### config.mk
export PLATFORM = ihp-sg13g2
export DESIGN_NAME = spi_ram_burst
export DESIGN_NICKNAME = d
export VERILOG_FILES = /design/src/rtl/spi_ram_burst.sv
export SDC_FILE = /design/constraint.sdc
export NUM_CORES = 2
export LEC_CHECK = 0
export ABC_AREA = 1
export BUFFER_PORTS_ARGS = -buffer_cell sg13g2_buf_4
export CAP_MARGIN = 20
export CORE_ASPECT_RATIO = 0.9
export CORE_MARGIN = 24
export CORE_UTILIZATION = 50
export CTS_BUF_LIST = sg13g2_buf_8 sg13g2_buf_16
export DETAILED_ROUTE_END_ITERATION = 6
export GPL_ROUTABILITY_DRIVEN = 1
export PLACE_DENSITY = 0.7
export SYNTH_ARGS = -nofsm -noshare
export SYNTH_HDL_FRONTEND = slang
export SYNTH_SLANG_ARGS = --single-unit
### constraint.sdc
create_clock -name clk -period 1.6 [get_ports clk]
set_input_delay 0.32 -clock clk [delete_from_list [all_inputs] [get_ports clk]]
set_output_delay 0.32 -clock clk [all_outputs]
set_load 0.02 [all_outputs]
### src/rtl/spi_ram_burst.sv
// spi_ram_burst
//   Command-decoding RAM between the SPI slave deserializer and serializer.
//   Each frame on din carries a 2-bit command and a payload. Independent write
//   and read pointers with optional post-increment and wrap at MEM_DEPTH-1.
//   Illegal frames produce a one-cycle err pulse and change no state.
//
// Ports
//   clk       clock
//   rst_n     asynchronous active-low reset
//   din       frame: [PW+1:PW] command, [PW-1:0] payload
//   rx_valid  frame valid, din is ignored when low
//   dout      read data, held until the next read result
//   tx_valid  one-cycle pulse, dout is new
//   err       one-cycle pulse, the previous frame was rejected
//
// Commands: 00 WR_ADDR, 01 WR_DATA, 10 RD_ADDR, 11 RD_DATA
module spi_ram_burst #(
    parameter int ADDR_WIDTH   = 8,
    parameter int DATA_WIDTH   = 8,
    parameter int MEM_DEPTH    = 256,
    parameter int AUTO_INC     = 1,
    parameter int READ_LATENCY = 1,
    localparam int PW = (ADDR_WIDTH > DATA_WIDTH) ? ADDR_WIDTH : DATA_WIDTH
) (
    input  logic                  clk,
    input  logic                  rst_n,
    input  logic [PW+1:0]         din,
    input  logic                  rx_valid,
    output logic [DATA_WIDTH-1:0] dout,
    output logic                  tx_valid,
    output logic                  err
);

    localparam logic [1:0] CMD_WR_ADDR = 2'b00;
    localparam logic [1:0] CMD_WR_DATA = 2'b01;
    localparam logic [1:0] CMD_RD_ADDR = 2'b10;
    localparam logic [1:0] CMD_RD_DATA = 2'b11;

    // One extra bit so MEM_DEPTH == 2**ADDR_WIDTH is representable.
    localparam logic [ADDR_WIDTH:0]   DEPTH_X  = (ADDR_WIDTH+1)'(MEM_DEPTH);
    localparam logic [ADDR_WIDTH-1:0] LAST_IDX = ADDR_WIDTH'(MEM_DEPTH - 1);

    logic [1:0]            cmd;
    logic [ADDR_WIDTH-1:0] pl_addr;
    logic [DATA_WIDTH-1:0] pl_data;
    logic                  addr_ok;

    logic [ADDR_WIDTH-1:0] wr_ptr;
    logic [ADDR_WIDTH-1:0] rd_ptr;
    logic                  wr_armed;
    logic                  rd_armed;

    logic                  wr_fire;
    logic                  rd_fire;
    logic                  reject;

    logic [DATA_WIDTH-1:0] mem [MEM_DEPTH];
    logic [DATA_WIDTH-1:0] rd_word;

    assign cmd     = din[PW+1:PW];
    assign pl_addr = din[ADDR_WIDTH-1:0];
    assign pl_data = din[DATA_WIDTH-1:0];
    assign addr_ok = {1'b0, pl_addr} < DEPTH_X;

    assign wr_fire = rx_valid && (cmd == CMD_WR_DATA) && wr_armed;
    assign rd_fire = rx_valid && (cmd == CMD_RD_DATA) && rd_armed;

    always_comb begin
        reject = 1'b0;
        if (rx_valid) begin
            case (cmd)
                CMD_WR_ADDR: reject = !addr_ok;
                CMD_WR_DATA: reject = !wr_armed;
                CMD_RD_ADDR: reject = !addr_ok;
                default:     reject = !rd_armed;
            endcase
        end
    end

    function automatic logic [ADDR_WIDTH-1:0] ptr_inc(input logic [ADDR_WIDTH-1:0] p);
        return (p == LAST_IDX) ? '0 : p + 1'b1;
    endfunction

    always_ff @(posedge clk or negedge rst_n) begin
        if (!rst_n) begin
            wr_ptr   <= '0;
            rd_ptr   <= '0;
            wr_armed <= 1'b0;
            rd_armed <= 1'b0;
            err      <= 1'b0;
        end else begin
            err <= reject;
            if (rx_valid && !reject) begin
                case (cmd)
                    CMD_WR_ADDR: begin
                        wr_ptr   <= pl_addr;
                        wr_armed <= 1'b1;
                    end
                    CMD_WR_DATA: if (AUTO_INC != 0) wr_ptr <= ptr_inc(wr_ptr);
                    CMD_RD_ADDR: begin
                        rd_ptr   <= pl_addr;
                        rd_armed <= 1'b1;
                    end
                    default:     if (AUTO_INC != 0) rd_ptr <= ptr_inc(rd_ptr);
                endcase
            end
        end
    end

    // Storage is deliberately not reset.
    always_ff @(posedge clk) begin
        if (wr_fire) mem[wr_ptr] <= pl_data;
    end

    assign rd_word = mem[rd_ptr];

    generate
        if (READ_LATENCY == 2) begin : g_lat2
            logic                  s1_valid;
            logic [DATA_WIDTH-1:0] s1_data;

            always_ff @(posedge clk or negedge rst_n) begin
                if (!rst_n) begin
                    s1_valid <= 1'b0;
                    s1_data  <= '0;
                    tx_valid <= 1'b0;
                    dout     <= '0;
                end else begin
                    s1_valid <= rd_fire;
                    if (rd_fire) s1_data <= rd_word;
                    tx_valid <= s1_valid;
                    if (s1_valid) dout <= s1_data;
                end
            end
        end else begin : g_lat1
            always_ff @(posedge clk or negedge rst_n) begin
                if (!rst_n) begin
                    tx_valid <= 1'b0;
                    dout     <= '0;
                end else begin
                    tx_valid <= rd_fire;
                    if (rd_fire) dout <= rd_word;
                end
            end
        end
    endgenerate

endmodule

* After elaboration in Yosys (flattened, before gate mapping)
Memories as Yosys holds them, arrays and structs flattened. A register that Yosys moved wholly into a read port is not among the register bits. Cells that the tools add are included.
Word-level totals: register bits after elaboration 20, bits in writable memories 2048, bits of input ports 13, output and inout port bits 10, memories 1
Cells by class: $add $sub $neg 2, eq/ne operators 5, muxes and demuxes 8, bitwise gates (word level) 1, reduce and logical (&&, ||, !) cells 17
Memories:
- mem | words 256, width 8, rd ports 1, clocked after Yosys merged registers in 1, wr ports 1, RTL line 57 | logic [DATA_WIDTH-1:0] mem [MEM_DEPTH];
Operators by type and width (number):
- $pmux W8 S2 | 2
- $add A8 B1 Y8 const B | 2
- $eq A8 B8 Y1 const B | 2
- $mux W8 | 2
- $reduce_and A2 Y1 | 4
- $logic_and A1 B1 Y1 | 5
- $eq A2 B2 Y1 const B | 2
- $logic_not A1 Y1 | 4
- $reduce_or A2 Y1 | 2
- $mux W1 | 3
- $eq A2 B1 Y1 const B | 1
- $logic_not A2 Y1 | 1
- $pmux W1 S2 | 1
- $reduce_bool A2 Y1 | 1
- $not A1 Y1 | 1

* Longest topological paths before layout
word-level depth 7, gate-level depth with buffers 18, gate-level depth less buffers 15

* Least setup slack after synthesis
No wires, ideal clock.
path type input -> register, start point input din[8], end point memory mem[166][0], arrival time 1.300 ns, data required time 1.472 ns, slack 0.172 ns, cell stages on the path 14, path buffers 6, cell sequence buf_8 inv_8 nor2_2 inv_4 nor2_2 nand2_2 buf_8 nor3_2 buf_8 buf_8 nand2_1 buf_4 buf_4 o21ai_1
On the way: longest elaborated chain between the ends 5
Ends and longest elaborated chain:
- start, declared | RTL line 27 | input logic [PW+1:0] din,
- $eq A2 B1 Y1 | RTL line 65 | assign wr_fire = rx_valid && (cmd == CMD_WR_DATA) && wr_armed;
- $logic_and A1 B1 Y1 (2 in a row) | RTL line 65
- $mux W1 | RTL line 112 | if (wr_fire) mem[wr_ptr] <= pl_data;
- $mux W1 (implied by the code) | RTL line 112
- end, declared | RTL line 57
No other way between the ends.

==> impl_metrics.yaml <==
clock_tree:
  numCtsBuffers: 341
  tritoncts: "done"
  cts.root.buffer_cell: "buf_16"
  cts.sinks: 2076
  cts_buffer_depth: 4
  cts_htree_levels: 6
  clk_pin_slew_ns: 0.03
  clock_latency_ns: 0.46
drt:
  wire_per_inst_um: 30.9
  metal3_length_um: 219000
  metal2_length_um: 228000
  antenna_left: 0
  num_vias: 93185
  totalWireLength_um: 481000
  detail_route.drc_violations: 0
  route.metal4.wl_um: 32600
  dr.pass1.iters: 5
  drtIter0Drc: 6659
  via_per_inst: 5.99
sta:
  period_minus_slack_ns: 2.12
  rsz0062_at_grt: "true"
  tns_ns: -3.70
  setup_ws_ns: -0.518
  hold_viol: 0
  slew_headroom_pct: 85.0
  maxSlewViolCount: 0
  drv_fanout: 1
  min_period_over_period_pct: 132
  tightest_slew_ns: 0.375
  setup_viol: 8
  whs_ns: 0.146
  fmaxAchievable_ghz: 0.472
  finClkSkew_ns: 0.0199
global_route:
  grt_remaining_overflow: 0
  grt_pass1_vias: 91280
  grt_first_pass_wirelength_um: 701000
  track_usage_pct: 13.6
  antenna_found_initial: 2
  grt_max_degree: 17
setup_path:
  crit_start: "rd_ptr[0]$_DFFE_PN0P_"
  crit_type: "flip-flop to flip-flop"
  r2r-start: "rd_ptr[0]$_DFFE_PN0P_"
  r2r_setup_slack_ns: -0.52
  critPathMaxFanout: 8
  arrival_ns: 2.45
  end_kind: "flip-flop"
  startpoint_type: "flip-flop"
  critPathRequiredTime_ns: 1.94
die:
  dieArea_um2: 442000
  num_io_pins: 23
  die_y_um: 633
  std_cell_rows: 154
  taps: 0
  start_util_pct: 50.3
  core_region_area_um2: 378000
  die_x_um: 698
run:
  max_cap_viol_count: 0
outcome:
  violations: "fanout limit, setup timing"
  status: "complete, but fails checks"
synthesis:
  ys_seq_elements: 2076
  yosys.area.top_type: "dfrbpq_1"
  avgSynthCellArea_um2: 16.0
  synth_area_um2: 190000
  ys.flop_type: "dfrbpq_1"
  syn_inst: 11904
  synth_top_area_share_pct: 53.5
  yosys-top-cells-area: "dfrbpq_1 53%, nand2_1 12%, o21ai_1 10%, nand3_1 6.0%, buf_8 3.8%"
  synth.distinct_cells: 29
  yosysSeqAreaShare_pct: 53.5
  yosysMostFrequentCell: "nand2_1"
  synth_common_cells: "3180 x nand2_1, 2127 x o21ai_1, 2076 x dfrbpq_1"
  yosys_warnings: 1
final_layout:
  nNetsFinal: 15563
  instances_no_fill: 15562
  synthToLayoutAreaGrowth_pct: 23.5
  fillCellCount: 18923
  fin_util_pct: 62.1
  drive_gt1_share_pct: 12.8
  design_area_um2: 235000
placed_design:
  place_inst: 15187
  io_buffers: 22
  hpwl_um: 370000
  dp_slack_ns: -0.666
  post_dp_cell_area_um2: 217000
  gp_congestion: 0.531
hold_path:
  hold_class: "input port to flip-flop"
  min_from: "din[3]"
pwr:
  fin_total_pwr_mw: 145
  worst_ir_drop_vdd_mv: 41.2
  powerDensity_nw_per_um2: 619
  leakage_nw: 10600
## power by group
part / internal [mW] / switching (mW)
clock network: 32.1 / 16.5
logic: 8.87 / 14.0
registers: 73.1 / 0.855
## per-layer routing
layer | up-vias | share of wire (%) | GRT usage [%]
Metal1 | 45993 | - | -
Metal2 | 43381 | 47 | 31.2
Metal3 | 3724 | 46 | 22.7
Metal4 | 87 | 6.8 | 1.17
Metal5 | - | 0.26 | 0.0213
## state kept, by name, summed over array words and instances (netlist names)
register  flops
rd_armed      1
rd_ptr        8
dout          8
wr_armed      1
wr_ptr        8
err           1
mem        2048
tx_valid      1
## final cells by class
class	instances	area [um2]	area share [%]
Antenna cell	1	5.44	0.00232
Clock buffer	353	16000	6.82
Clock inverter	1	10.9	0.00463
Inverter	322	1830	0.779
Multi-Input combinational cell	8259	69200	29.5
Sequential cell	2076	102000	43.3
Tie cell	2048	14900	6.33
Timing Repair Buffer	2502	31200	13.3
## placed cells by master, fill, tap and decap left out, drive strengths merged
master          n
nand2        3184
buf          2853
o21ai        2127
dfrbpq       2076
tiehi        2048
nand3        1249
nand2b        683
a21oi         593
inv           323
nor2          213
nor2b         136
nor3           36
a22oi          31
nand4           2
nand3b          2
dlygate4sd3     2
antennanp       1
a21o            1
xnor2           1
and2            1
## path summary, 6_finish.rpt
check / to / cells after the start
setup / recovery: dout[0]$_DFFE_PN0P_ / 15
hold / removal: rd_ptr[3]$_DFFE_PN0P_ / 3
setup reg to reg: dout[0]$_DFFE_PN0P_ / 15
hold reg to reg: mem[42][7]$_DFFE_PP_ / 2
max in group asynchronous: dout[1]$_DFFE_PN0P_ / 4
min in group asynchronous: tx_valid$_DFF_PN0_ / 2
## critical path: stages (launching register included)
cell	delay, ns
dfrbpq_2	0.23
inv_4	0.08
buf_8	0.11
buf_2	0.17
nand2b_1	0.08
nand3_1	0.11
nand2_1	0.07
nand3_1	0.09
nand3_1	0.06
buf_4	0.10
nand3_1	0.25
nand3_1	0.11
nand3_1	0.31
nand2_2	0.11
nand2_2	0.06
nand2_1	0.03
## logic make-up (layout without fill, tap and decap cells)
| group | Yosys count | count (layout) | synth area share [%] |
|---|---|---|---|
| buffers and inverters | 1568 | 3178 | 10.2 |
| flip-flops | 2076 | 2076 | 53.5 |
| AO/OA/AOI/OAI | 2752 | 2752 | 13.2 |
| other | 1 | 2049 | 0.00382 |
| XOR/XNOR | 1 | 1 | 0.00763 |
| AND/OR/NAND/NOR | 5506 | 5506 | 23.1 |
## what timing repair did
item	in CTS	in global routing
pin swaps	41	82
gates resized for setup	71	109
endpoints found under the setup margin	189	593
hold buffers	2	0
endpoints found under the hold margin	5	0
setup buffers	10	16
Note: power is estimated with default switching activity, not from simulation.
